<file path="src/rtl/arith_pkg.sv">
// Shared arithmetic-unit definitions: FSM encodings, default operand widths and
// the iteration-counter width helper used by the multiplier and divider control.
package arith_pkg;

    localparam int unsigned DIV_DW = 16;
    localparam int unsigned DIV_VW = 8;

    typedef enum logic [1:0] {
        IDLE = 2'd0,
        CALC = 2'd1,
        DONE = 2'd2
    } state_e;

    function automatic int unsigned cnt_width(input int unsigned w);
        return $clog2(w + 1);
    endfunction

endpackage

</file>
<file path="src/rtl/ripple_subtractor.sv">
// Ripple-borrow subtractor a - b built from the full_adder cell:
// a + ~b + 1, with borrow being the inverted final carry.
module full_adder (
    input  logic a,
    input  logic b,
    input  logic cin,
    output logic sum,
    output logic cout
);
    assign sum  = a ^ b ^ cin;
    assign cout = (a & b) | (cin & (a ^ b));
endmodule

module ripple_subtractor #(
    parameter int unsigned W = 9
) (
    input  logic [W-1:0] a,
    input  logic [W-1:0] b,
    output logic [W-1:0] diff,
    output logic         borrow
);
    logic [W:0]   carry;
    logic [W-1:0] b_inv;

    assign carry[0] = 1'b1;
    assign b_inv    = ~b;

    for (genvar i = 0; i < W; i++) begin : g_bit
        full_adder u_fa (
            .a   (a[i]),
            .b   (b_inv[i]),
            .cin (carry[i]),
            .sum (diff[i]),
            .cout(carry[i+1])
        );
    end

    assign borrow = ~carry[W];
endmodule

</file>
<file path="src/rtl/seq_restoring_divider.sv">
// Multi-cycle unsigned restoring divider, one quotient bit per cycle, with
// valid/ready handshakes on operand and result sides.
module seq_restoring_divider
    import arith_pkg::*;
#(
    parameter int unsigned DW = DIV_DW,
    parameter int unsigned VW = DIV_VW
) (
    input  logic          clk,
    input  logic          rst,
    input  logic          in_valid,
    output logic          in_ready,
    input  logic [DW-1:0] dividend,
    input  logic [VW-1:0] divisor,
    output logic          out_valid,
    input  logic          out_ready,
    output logic [DW-1:0] quotient,
    output logic [VW-1:0] remainder,
    output logic          div_by_zero,
    output logic          busy
);
    localparam int unsigned    CW   = cnt_width(DW);
    localparam logic [CW-1:0]  LAST = CW'(DW - 1);

    state_e        state_q, state_d;
    logic [DW-1:0] q_q, q_d;
    logic [VW-1:0] r_q, r_d;
    logic [VW-1:0] d_q, d_d;
    logic [CW-1:0] cnt_q, cnt_d;
    logic [DW-1:0] quo_q, quo_d;
    logic [VW-1:0] rem_q, rem_d;
    logic          dbz_q, dbz_d;

    logic [VW:0]   s_w;
    logic [VW:0]   t_w;
    logic          borrow_w;
    logic [DW-1:0] q_shift;
    logic [VW-1:0] r_next;
    logic          unused_t_msb;

    assign s_w = {r_q, q_q[DW-1]};

    ripple_subtractor #(.W(VW + 1)) u_sub (
        .a     (s_w),
        .b     ({1'b0, d_q}),
        .diff  (t_w),
        .borrow(borrow_w)
    );

    // R < D holds between iterations, so the top bit of T is zero whenever
    // the subtraction does not borrow and R fits in VW bits.
    assign unused_t_msb = t_w[VW];
    assign r_next       = borrow_w ? s_w[VW-1:0] : t_w[VW-1:0];
    assign q_shift      = {q_q[DW-2:0], ~borrow_w};

    always_comb begin
        state_d = state_q;
        q_d     = q_q;
        r_d     = r_q;
        d_d     = d_q;
        cnt_d   = cnt_q;
        quo_d   = quo_q;
        rem_d   = rem_q;
        dbz_d   = dbz_q;
        unique case (state_q)
            IDLE: begin
                if (in_valid) begin
                    q_d   = dividend;
                    d_d   = divisor;
                    r_d   = '0;
                    cnt_d = '0;
                    if (divisor == '0) begin
                        state_d = DONE;
                        quo_d   = '1;
                        rem_d   = dividend[VW-1:0];
                        dbz_d   = 1'b1;
                    end else begin
                        state_d = CALC;
                    end
                end
            end
            CALC: begin
                q_d   = q_shift;
                r_d   = r_next;
                cnt_d = cnt_q + CW'(1);
                if (cnt_q == LAST) begin
                    state_d = DONE;
                    quo_d   = q_shift;
                    rem_d   = r_next;
                    dbz_d   = 1'b0;
                end
            end
            DONE: begin
                if (out_ready) state_d = IDLE;
            end
            default: state_d = IDLE;
        endcase
    end

    always_ff @(posedge clk or posedge rst) begin
        if (rst) begin
            state_q <= IDLE;
            q_q     <= '0;
            r_q     <= '0;
            d_q     <= '0;
            cnt_q   <= '0;
            quo_q   <= '0;
            rem_q   <= '0;
            dbz_q   <= 1'b0;
        end else begin
            state_q <= state_d;
            q_q     <= q_d;
            r_q     <= r_d;
            d_q     <= d_d;
            cnt_q   <= cnt_d;
            quo_q   <= quo_d;
            rem_q   <= rem_d;
            dbz_q   <= dbz_d;
        end
    end

    assign in_ready    = (state_q == IDLE);
    assign out_valid   = (state_q == DONE);
    assign busy        = (state_q != IDLE);
    assign quotient    = quo_q;
    assign remainder   = rem_q;
    assign div_by_zero = dbz_q;

endmodule

</file>
<file path="config.mk">
export PLATFORM = asap7
export DESIGN_NAME = seq_restoring_divider
export DESIGN_NICKNAME = d
export VERILOG_FILES = /design/src/rtl/arith_pkg.sv /design/src/rtl/ripple_subtractor.sv /design/src/rtl/seq_restoring_divider.sv
export SDC_FILE = /design/constraint.sdc
export NUM_CORES = 1
export LEC_CHECK = 0
export ABC_AREA = 1
export BUFFER_PORTS_ARGS = -buffer_cell BUFx2_ASAP7_75t_R
export CORE_MARGIN = 1
export CORE_UTILIZATION = 52
export CORNER = TC
export DETAILED_ROUTE_END_ITERATION = 8
export GPL_TIMING_DRIVEN = 0
export PLACE_DENSITY = 0.75
export SETUP_SLACK_MARGIN = 5.0
export SYNTH_ARGS = -nofsm -noshare
export SYNTH_HDL_FRONTEND = slang
export SYNTH_SLANG_ARGS = --single-unit
</file>
<file path="constraint.sdc">
# times in ps, capacitances in fF
create_clock -name clk -period 510 [get_ports clk]
set_input_delay 0 -clock clk [delete_from_list [all_inputs] [get_ports clk]]
set_output_delay 0 -clock clk [all_outputs]
set_load 1 [all_outputs]
</file>
==> impl_results.md, run 1 <==
* Portion of the post-synthesis area used by sequential elements at 0.467
* WS Path Type: reg2reg
* Skew final at 6.09 ps
* RSZ-0062 raised after global routing: true
* All-layer global routing usage at 0.0928
* Static leakage at roughly 49 nW
* Post-Place Setup Slack at -26.5 ps
* Final setup vio count at 0
* Share of the synthesized area in the top cell type at 0.467
* Post-DR vias/cell at 6.00
* Buffering stage count on the worst path with inverters included at 7
* Port-buffer cells at 54
* Status: finished, final reports clean
* Top area cells in the synthesized netlist: DFFASRHQNx1_ASAP7_75t_R 47%, AOI21x1_ASAP7_75t_R 8.1%, AO21x1_ASAP7_75t_R 7.2%
* Area of the mapped netlist at around 52 µm²
* # DRC at 0
* Number of antenna-violating nets in the routed design at 0
* Final hold slack at 2.35 ps
* Final worst-path setup slack at approximately 15 ps
* Cell accounting for the most synthesized area: DFFASRHQNx1_ASAP7_75t_R
* Final period util at 0.971
* Clock root buffer: BUFx2_ASAP7_75t_R
* Top routing layer used: M5
* Pin slew with the least headroom to its limit at approximately 120 ps
* DRT iter0 DRCs at 96
* Effective utilization at floorplan at 0.538
* Seq cells post-synth at 64
* CP Data Required Time at 556 ps
* Total number of H-tree levels at 3
* Area Overhead vs Synth at 33.9%
* Chip height at approximately 12 µm
* First-pass GRT wire length at around 1.8 mm
* Max-slew headroom at the worst pin at 0.631
* Die ar. at between 100 and 150 µm²
* Final critical path time including I/O delays and setup at around 500 ps
* M3 wire length at roughly 540 µm
* Routed wire length on M4 at approximately 85 µm
* Storage element area at 24.3 µm²
* Post-synthesis cell type count at 29
* Wire length the detailed router placed on M2 at about 390 µm
* Clock Path Buffers at 2
* Number of standard-cell rows in the floorplan at 36
* Clk slew on worst S/H paths at about 36 ps
* Main synth FF type: DFFASRHQNx1_ASAP7_75t_R
* Top delay family on crit path: adder cells
* Fmax at 2020 MHz
* Standard cell with the maximum stage delay on the critical path: DFFASRHQNx1_ASAP7_75t_R
* Antenna diodes at 0
* Number of max-capacitance violations reported at 0
* Max Slew Vio Count at 0
* Setup TNS Final at 0 ps
* Kind of start point of the critical path: flip-flop
* Number of clock sinks at 64
* Critical path fanouts, max at 5
* Area occupied by multi-input gates at 23.3 µm²
* Post-layout net count at between 600 and 700
* Power per Cell Area at roughly 13000 nW/µm²
* Layout fillers at ~500
* VDD IR-drop max at ~4.8 mV
* Fraction of final layout cells sized beyond drive strength 1 at 0.363
* Remaining Overflow, GRT at 0
* Die Span X at around 12 µm
* Via total after detailed routing at between 3k and 4k
* Last weighted congestion value of the routability-driven placer at about 0.53
* Syn_area_per_cell at ~0.14 µm²
* Maximum number of pins on one net before global-route repair at 24
* Tightest Hold Check Type: in2async
* Number of global-route vias before repair at 3827
* Cell count after synthesis at 369
* CTS Buf Count at 9
* Synth warnings at 1
* Final routed wire length divided by cell count at roughly 1.6 µm
* Cells along the critical path: INVx2 -> NOR2x1 -> FAx1 -> INVx1 -> FAx1 -> INVx1 -> FAx1 -> INVx1 -> FAx1 -> INVx1 -> FAx1 -> INVx1 -> FAx1 -> AOI21x1 -> BUFx3 -> NOR2x1 -> OAI21x1 -> AOI21x1
* Async set-reset flop share out of synthesis at 1.00
* Top-Level Pins at 56
* Data arrival at the endpoint of the critical path at approximately 540 ps
* Half-perimeter wire length after placement at between 700 and 800 µm
* Total routed wirelength at between 1 and 1.5 mm
* Cell with the most instances on the worst path: FAx1_ASAP7_75t_R
* Number of hold violations in the final report at 0
* Clock latency on the worst-skew pair at 65 ps
* Core ar. at 96.6 µm²
* Endpoint type of the worst setup path: flip-flop
* TritonCTS clock tree: done
* Pre-antenna DRT Iters at 4
* Max stage delay on crit path at between 70 and 80 ps
==> timing repair <==
action / CTS / global route
cloned: 0 / 1
hold buffers: 82 / 1
pin swaps: 2 / 14
setup buffers: 2 / 3
resized for setup: 4 / 3
endpoints found under the setup margin: 18 / 18
hold endpoints to repair: 80 / 1
==> worst paths after layout <==
kind | from | endpoint | slack, ps | depth (start not counted)
setup / recovery | q_q[15] | remainder[3] | 15 | 18
min in group clk | divisor[0] | d_q[0] | 5 | 5
hold / removal | rst | remainder[3] | 2 | 6
hold reg to reg | quotient[3] | quotient[3] | 56 | 1
max in group asynchronous | rst | quotient[8] | 451 | 6
setup reg to reg | q_q[15] | remainder[3] | 15 | 18
==> worst reg2reg max path, delay by kind of cell, from the launching register on <==
family                   cells  stage delay, ps
flip-flops                   1              71
AO/OA/AOI/OAI                3              63
adder cells (fa/ha/maj)      6             162
AND/OR/NAND/NOR              2              30
buffers and inverters        7             151
==> sequential cells by signal (all words and copies together) (netlist names) <==
name and count:
d_q 8, div_by_zero 1, cnt_q 5, state_q 2
quotient 16, r_q 8, q_q 16, remainder 8
==> layer usage <==
metal,global-route usage,vias up
M2,0.210,2170
M4,0.0217,39
M6,0,0
M3,0.189,227
M1,-,1556
M7,0,-
M5,0.0328,0
==> report_power, final <==
part	internal [W]	switching (W)
combinational	0.000232	0.000318
sequential	0.000213	0.0000371
clock	0.0000377	0.0000596
==> cells in the final DEF (no fill, tap or decap), types with 10 or more instances in the layout <==
cell	netlist	final
AND2x2_ASAP7_75t_R	21	21
AND4x1_ASAP7_75t_R	16	16
AO21x1_ASAP7_75t_R	43	43
AOI21x1_ASAP7_75t_R	36	36
BUFx2_ASAP7_75t_R	15	160
DFFASRHQNx1_ASAP7_75t_R	64	64
INVx1_ASAP7_75t_R	65	62
NAND2x1_ASAP7_75t_R	10	10
NOR2x1_ASAP7_75t_R	30	29
OAI21x1_ASAP7_75t_R	26	26
TIEHIx1_ASAP7_75t_R	1	64
==> kinds of logic after synthesis <==
family                     share of synthesized area
DFF                                            0.467
buffers and inverters                         0.0861
adders and majority gates                     0.0236
xor gates and xnor gates                      0.0123
other                                       0.000841
AOI/OAI and AO/OA                              0.228
and+or+nand+nor                                0.183
==> area by class of cell <==
cell class	instances	area share
Clock inverter	5	0.00670
Tap cell	72	0.0302
Timing Repair Buffer	145	0.159
Buffer	18	0.0226
Tie cell	64	0.0402
Inverter	67	0.0434
Clock buffer	11	0.0149
Multi-Input combinational cell	219	0.334
Sequential cell	64	0.348
==> synthesized netlist by cell type (all sizes together), types with 2 or more instances <==
cell type and instances:
NAND2 11, INV 67, XOR2 2, FA 6, OAI21 26, AO21 44, AOI21 36, NOR2 31
AND3 8, OA21 2, XNOR2 2, NOR3 8, AND4 16, AND2 21, BUF 18, DFFASRHQN 64
AO32 2
==> per-stage QoR <==
| step | instance area, µm² | utilization | std cells | power (W) |
|---|---|---|---|---|
| 4_1_cts | 69.1 | 0.716 | 660 | 0.000884 |
| 3_3_place_gp | 60.8 | 0.629 | 558 | 0.000737 |
| 5_1_grt | 69.6 | 0.721 | 665 | 0.000933 |
| 2_1_floorplan | 54.7 | - | 432 | 0.000676 |
| 3_5_place_dp | 61.4 | 0.636 | 560 | 0.000747 |
| 6_report | 69.6 | 0.721 | 665 | 0.000898 |
No activity file was read; power rests on OpenSTA's default activity.
==> inputs of run 2 (changes only) <==
- CORE_ASPECT_RATIO: unset -> 0.7
- REMOVE_ABC_BUFFERS: unset -> 1
==> run 2 against run 1 <==
Clock power up 20%; clock skew shrank 1.7 ps; register-to-register slack lost 7 ps; count of clock-buffer cells in the layout is 4 higher.
==> impl_results.md, run 2 (synthesis results as in run 1) <==
* Die Span X at 14.0 µm (+16%)
* Die ar. at 145 µm² (+0.44%)
* Power per Cell Area at 13100 nW/µm² (+1.5%)
* Area occupied by multi-input gates at 23.2 µm² (-0.25%)
* Total number of H-tree levels at 3 (unchanged)
* CTS Buf Count at 9 (unchanged)
* Fmax at 1990 MHz (-1.4%)
* Post-DR vias/cell at 6.31 (+5.1%)
* VDD IR-drop max at 4.44 mV (-7.1%)
* Post-layout net count at 590 (-5.1%)
* TritonCTS clock tree: done
* Effective utilization at floorplan at 0.540 (+0.00196)
* Last weighted congestion value of the routability-driven placer at 0.531 (about the same)
* First-pass GRT wire length at 1.72 mm (-2.5%)
* Standard cell with the maximum stage delay on the critical path: DFFASRHQNx1_ASAP7_75t_R
* Endpoint type of the worst setup path: flip-flop
* Max stage delay on crit path at 69 ps (-2 ps)
* Post-Place Cell Area at 59.7 µm² (-2.8%)
* Fraction of final layout cells sized beyond drive strength 1 at 0.324 (-0.0381)
* Number of antenna-violating nets in the routed design at 0 (unchanged)
* Maximum number of pins on one net before global-route repair at 56 (+130%)
* Static leakage at 46.6 nW (-4.7%)
* Remaining Overflow, GRT at 0 (unchanged)
* Final critical path time including I/O delays and setup at 502 ps (+7.04 ps)
* Final routed wire length divided by cell count at 1.67 µm (+5.5%)
* All-layer global routing usage at 0.0927 (-0.000106)
* Chip height at 10.4 µm (-14%)
* Utilization after layout at 0.698 (-0.0233)
* Clock root buffer: BUFx4_ASAP7_75t_R
* Critical path fanouts, max at 7 (+2)
* Layout fillers at 503 (+0.40%)
* Pre-antenna DRT Iters at 3 (-1)
* Cells along the critical path: INVx2 -> NOR2x1 -> FAx1 -> INVx1 -> FAx1 -> INVx1 -> FAx1 -> INVx1 -> FAx1 -> INVx1 -> FAx1 -> INVx1 -> FAx1 -> AOI21x1 -> BUFx6f -> NOR2x1 -> OAI21x1 -> OAI21x1
* Antenna diodes at 0 (unchanged)
* Clk slew on worst S/H paths at 22 ps (-14 ps)
* WS Path Type: reg2reg
* Number of max-capacitance violations reported at 0 (unchanged)
* DRT iter0 DRCs at 54 (-44%)
* Half-perimeter wire length after placement at 707 µm (-8.1%)
* Storage element area at 24.3 µm² (unchanged)
* Max Slew Vio Count at 0 (unchanged)
* Buffering stage count on the worst path with inverters included at 7 (unchanged)
* Number of global-route vias before repair at 3735 (-2.4%)
* Final period util at 0.985 (+0.0138)
* Via total after detailed routing at 3919 (-1.8%)
* Data arrival at the endpoint of the critical path at 542 ps (about the same)
* Total routed wirelength at 1.04 mm (-1.5%)
* Port-buffer cells at 55 (+1.9%)
* Area Overhead vs Synth at 29.1%
* Clock Path Buffers at 2 (unchanged)
* Core ar. at 96.2 µm² (-0.36%)
* Final hold slack at 1.78 ps (-0.565 ps)
* RSZ-0062 raised after global routing: true
* CP Data Required Time at 549 ps (-6 ps)
* Number of standard-cell rows in the floorplan at 30 (-17%)
* Pin slew with the least headroom to its limit at 244 ps (+126 ps)
* Status: finished, final reports clean
* Skew final at 4.36 ps (-1.74 ps)
* Tightest Hold Check Type: in2reg
* Most common cell after layout, fill and taps aside: BUFx2_ASAP7_75t_R
* # DRC at 0 (unchanged)
* Post-route design area at 67.1 µm² (-3.6%)
* Kind of start point of the critical path: flip-flop
* Top library cells by usage in the layout, fill and taps aside: 126 x BUFx2_ASAP7_75t_R, 64 x DFFASRHQNx1_ASAP7_75t_R, 64 x TIEHIx1_ASAP7_75t_R
* Clock latency on the worst-skew pair at 62 ps (-3 ps)
* Top delay family on crit path: adder cells
* Top-Level Pins at 56 (unchanged)
* Cell with the most instances on the worst path: FAx1_ASAP7_75t_R
* Final setup vio count at 0 (unchanged)
* Number of clock sinks at 64 (unchanged)
* Number of hold violations in the final report at 0 (unchanged)
* Max-slew headroom at the worst pin at 0.237 (-0.394)
==> run 2: cell types whose count changed in the layout (fill, tap and decap cells not counted), sizes merged <==
cell,previous run,this run
BUF,174,146
INV,72,68
==> run 2: power by group <==
group / total [W] / internal (W) / switching (W)
clock: 0.000117 / 0.0000655 / 0.0000518
combinational: 0.000506 / 0.000206 / 0.000301
sequential: 0.000255 / 0.000214 / 0.0000410
total: 0.000878 / 0.000485 / 0.000393
==> run 2: layer usage <==
metal | wire length [µm] | GRT usage | vias up
M5 | 30 | 0.0244 | 0
M6 | 0 | 0 | 0
M7 | 0 | 0 | -
M3 | 505 | 0.181 | 233
M4 | 116 | 0.0368 | 33
M1 | - | - | 1491
M2 | 386 | 0.213 | 2162
==> run 2: timing repair <==
action,in CTS,in global routing
gates resized for setup,4,0
setup buffers,4,1
pin swaps,5,4
hold buffers,65,4
setup endpoints to repair,18,18
hold endpoints to repair,72,4
==> run 2: metrics by stage <==
step	std cells	setup TNS, ps	setup WS [ps]	power (W)
after floorplan	414	-423	-33.3	0.000654
after global placement	529	-1132	-80.2	0.000714
after detailed placement	531	-1302	-91.2	0.000724
after CTS	616	0	7.32	0.000876
after global routing	621	-168	-12.2	0.000914
final	621	0	7.60	0.000878
==> run 2: final timing paths <==
check / depth (start not counted) / start / end / slack (ps)
max in group asynchronous: 7 / rst / q_q[12] / 433
min in group asynchronous: 6 / rst / d_q[6] / 9
hold reg to reg: 1 / quotient[8] / quotient[8] / 57
setup / recovery: 18 / q_q[15] / r_q[2] / 8
setup reg to reg: 18 / q_q[15] / r_q[2] / 8
hold / removal: 5 / dividend[5] / remainder[5] / 2
==> run 2: worst min-delay path, stage by stage <==
cell and delay, ps:
BUFx2_ASAP7_75t_R 15, BUFx2_ASAP7_75t_R 18, AND2x2_ASAP7_75t_R 21, NOR3x1_ASAP7_75t_R 14, AOI21x1_ASAP7_75t_R 10
==> run 2: layout make-up <==
cell class	instances	share of cell area
tie cells	64	0.0417
multi-input cells	219	0.346
well taps	60	0.0261
inverters	67	0.0452
clock inverters	1	0.00109
flip-flops and latches	64	0.361
repair buffers	131	0.152
clock buffers	15	0.0272
==> inputs of run 3 (changes only) <==
- ABC_AREA: 1 -> unset
- CORE_UTILIZATION: 52 -> 53
- PLACE_DENSITY: 0.75 -> 0.76
==> run 3 against run 2 <==
The flow now finishes with violations (setup timing); clock skew down 0.44 ps; sequential cell count unchanged; register-to-register slack worse by 42 ps; global-route usage up 0.51 points; maximum frequency down 7.8%; count of clock-buffer cells in the layout down 1; core utilization down 0.30 points; worst setup slack worse by 42 ps.
==> impl_results.md, run 3 <==
* Core ar. at 96.2 µm² (unchanged)
* Number of global-route vias before repair at 3823 (+2.4%)
* Fraction of final layout cells sized beyond drive strength 1 at 0.405 (+0.0807)
* Cell count after synthesis at 370 (+0.27%)
* Clock latency on the worst-skew pair at 62 ps (about the same)
* Final worst-path setup slack at -34.7 ps (-42.3 ps)
* Main synth FF type: DFFASRHQNx1_ASAP7_75t_R
* Power per Cell Area at 15000 nW/µm² (+15%)
* Portion of the post-synthesis area used by sequential elements at 0.458 (-0.00898)
* Status: finished, violations left
* Die ar. at 145 µm² (about the same)
* Pre-antenna DRT Iters at 4 (+1)
* Reg-to-reg endpoint: quotient[0]
* Violated checks: setup timing
* Ranking of synthesized cells by instance count: 74 x INVx1_ASAP7_75t_R, 64 x DFFASRHQNx1_ASAP7_75t_R, 41 x OA21x2_ASAP7_75t_R
* Tightest Hold Check Type: in2reg
* Pin slew with the least headroom to its limit at 270 ps (+26.2 ps)
* Half-perimeter wire length after placement at 721 µm (+2.0%)
* Seq cells post-synth at 64 (unchanged)
* Effective utilization at floorplan at 0.551 (+0.0106)
* Final routed wire length divided by cell count at 1.84 µm (+9.7%)
* Endpoint type of the worst setup path: flip-flop
* Skew final at 3.92 ps (-0.437 ps)
* Number of max-capacitance violations reported at 0 (unchanged)
* Post-DR vias/cell at 6.77 (+7.3%)
* Top library cells by usage in the layout, fill and taps aside: 119 x BUFx2_ASAP7_75t_R, 72 x INVx1_ASAP7_75t_R, 64 x DFFASRHQNx1_ASAP7_75t_R, 64 x TIEHIx1_ASAP7_75t_R, 41 x OA21x2_ASAP7_75t_R
* Data arrival at the endpoint of the critical path at 591 ps (+49 ps)
* Origin of the critical flop-to-flop path: q_q[15]
* Final period util at 1.07 (+0.0829)
* Remaining Overflow, GRT at 0 (unchanged)
* Antenna diodes at 0 (unchanged)
* TritonCTS clock tree: done
* Wire length the detailed router placed on M2 at 408 µm (+5.7%)
* Die Span X at 14.0 µm (about the same)
* Total number of H-tree levels at 3 (unchanged)
* Timing endpoint of the critical path: quotient[0]
* M3 wire length at 531 µm (+5.1%)
* Async set-reset flop share out of synthesis at 1.00 (unchanged)
* Port-buffer cells at 55 (unchanged)
* Dominant cell by count in the synthesized netlist: INVx1_ASAP7_75t_R
* Sum of internal, switching and leakage power at 0.00100 W (+14%)
* Area Overhead vs Synth at 26.1%
* Number of antenna-violating nets in the routed design at 0 (unchanged)
* CTS Buf Count at 9 (unchanged)
* Number of standard-cell rows in the floorplan at 30 (unchanged)
* Chip height at 10.4 µm (about the same)
* Final critical path time including I/O delays and setup at 545 ps (+42.3 ps)
* Max Slew Vio Count at 0 (unchanged)
* Last weighted congestion value of the routability-driven placer at 0.570 (+7.4%)
* Most common cell after layout, fill and taps aside: BUFx2_ASAP7_75t_R
* Final hold slack at 6.64 ps (+4.86 ps)
* WS Path Type: reg2reg
* VDD IR-drop max at 3.64 mV (-18%)
* Critical path fanouts, max at 7 (unchanged)
* All-layer global routing usage at 0.0978 (+0.00512)
* RSZ-0062 raised after global routing: true
* Final setup vio count at 18 (+18)
* # DRC at 0 (unchanged)
* Via total after detailed routing at 4117 (+5.1%)
* Fmax at 1840 MHz (-7.8%)
* Maximum number of pins on one net before global-route repair at 42 (-25%)
* Total routed wirelength at 1.12 mm (+7.4%)
* CP Data Required Time at 556 ps (+7 ps)
* DRT iter0 DRCs at 98 (+81%)
* Top-Level Pins at 56 (unchanged)
* Syn_area_per_cell at 0.143 µm² (+1.7%)
* Static leakage at 43.3 nW (-7.0%)
* Cell depth of the worst flop-to-flop path at 18 (unchanged)
* Clock Path Buffers at 2 (unchanged)
* Routed wire length on M4 at 130 µm (+12%)
* Cell accounting for the most synthesized area: DFFASRHQNx1_ASAP7_75t_R
* First-pass GRT wire length at 1.82 mm (+5.7%)
* Top area cells in the synthesized netlist: DFFASRHQNx1_ASAP7_75t_R 46%, OA21x2_ASAP7_75t_R 7.9%, INVx1_ASAP7_75t_R 6.1%
* Register-to-register setup slack at -35 ps (-42 ps)
* Synth warnings at 1 (unchanged)
* Number of hold violations in the final report at 0 (unchanged)
* Number of clock sinks at 64 (unchanged)
* Launching element of the worst setup path: q_q[15]
* Share of the synthesized area in the top cell type at 0.458 (-0.00898)
* Kind of start point of the critical path: flip-flop
* Max-slew headroom at the worst pin at 0.156 (-0.0817)
* Clock root buffer: BUFx4_ASAP7_75t_R
* Post-layout net count at 577 (-2.2%)
* Clk slew on worst S/H paths at 20 ps (about the same)
* Area of the mapped netlist at 53.0 µm² (+2.0%)
* Post-synthesis cell type count at 33 (+14%)
-- run 3: cell types whose count changed in the layout (fill, tap and decap cells not counted), moves of 16 or more --
cell	delta
AO21x1_ASAP7_75t_R	-30
OR4x1_ASAP7_75t_R	+23
OAI21x1_ASAP7_75t_R	-19
NOR2x1_ASAP7_75t_R	-25
OA21x2_ASAP7_75t_R	+39
AND4x1_ASAP7_75t_R	-16
OA211x2_ASAP7_75t_R	+17
-- run 3: where the power goes --
part           switching (W)  leakage (nW)  internal [W]  total [W]
combinational       0.000274          29.9      0.000289   0.000562
clock              0.0000529          2.08     0.0000565   0.000109
sequential         0.0000723          11.4      0.000260   0.000332
-- run 3: logic make-up after synthesis --
kind of cell | Yosys count | synth area share
buf+inv | 101 | 0.104
xor+xnor | 2 | 0.00605
other cells | 1 | 0.000825
fa+ha+maj | 6 | 0.0231
flops | 64 | 0.458
compound gates | 128 | 0.288
simple gates | 68 | 0.121
-- run 3: worst min-delay path by stage --
stage | slack [ps] | end | from | depth (start not counted)
2_1_floorplan | 11 | d_q[0] | divisor[0] | 1
3_3_place_gp | 29 | d_q[2] | divisor[2] | 2
3_5_place_dp | 23 | quotient[13] | rst | 2
4_1_cts | 6 | q_q[0] | dividend[0] | 5
5_1_grt | 5 | q_q[0] | dividend[0] | 5
6_report | 7 | q_q[0] | dividend[0] | 5
-- run 3: stage by stage --
| stage | worst slack [ps] | util | instances | instance area (µm²) | TNS [ps] |
|---|---|---|---|---|---|
| 2_1_floorplan | -33.6 | - | 407 | 53.6 | -228 |
| 3_3_place_gp | -67.2 | 0.617 | 522 | 59.3 | -1452 |
| 3_5_place_dp | -80.5 | 0.623 | 524 | 60.0 | -1730 |
| 4_1_cts | -31.4 | 0.694 | 607 | 66.7 | -424 |
| 5_1_grt | -57.3 | 0.695 | 608 | 66.8 | -895 |
| 6_report | -34.7 | 0.695 | 608 | 66.8 | -476 |
-- run 3: critical path: stages, from the launching register on --
cell and delay (ps):
DFFASRHQNx1_ASAP7_75t_R 63, INVx1_ASAP7_75t_R 18, NOR2x1_ASAP7_75t_R 19, FAx1_ASAP7_75t_R 27
INVx1_ASAP7_75t_R 20, FAx1_ASAP7_75t_R 25, INVx1_ASAP7_75t_R 20, FAx1_ASAP7_75t_R 26
INVx1_ASAP7_75t_R 21, FAx1_ASAP7_75t_R 25, INVx1_ASAP7_75t_R 21, FAx1_ASAP7_75t_R 25
INVx1_ASAP7_75t_R 20, FAx1_ASAP7_75t_R 42, NOR2x1_ASAP7_75t_R 42, AOI22x1_ASAP7_75t_R 43
BUFx3_ASAP7_75t_R 30, OR4x1_ASAP7_75t_R 17, OA21x2_ASAP7_75t_R 22
-- run 3: area by class of cell --
class,count,area (µm²)
clock inverter,2,0.146
tie,64,2.80
tap,60,1.75
clock buffer,14,1.59
fill,481,29.4
timing repair buffer,125,9.75
inverter,75,3.32
sequential,64,24.3
multi-input combinational,204,23.2
-- run 3: timing repair --
item                                   4_1_cts  5_1_grt
hold buffers                                62        0
pin swaps                                   13        3
endpoints found under the hold margin       58        0
setup buffers                                5        1
gates resized for setup                      1        0
setup endpoints to repair                   35       18
-- run 3: per-layer routing --
metal  share of wire  track usage  vias to the layer above
M1                 -            -                     1536
M4              0.12       0.0352                       46
M5             0.040       0.0319                        0
M6                 0            0                        0
M7                 0            0                        -
M2              0.37        0.231                     2254
M3              0.48        0.184                      281
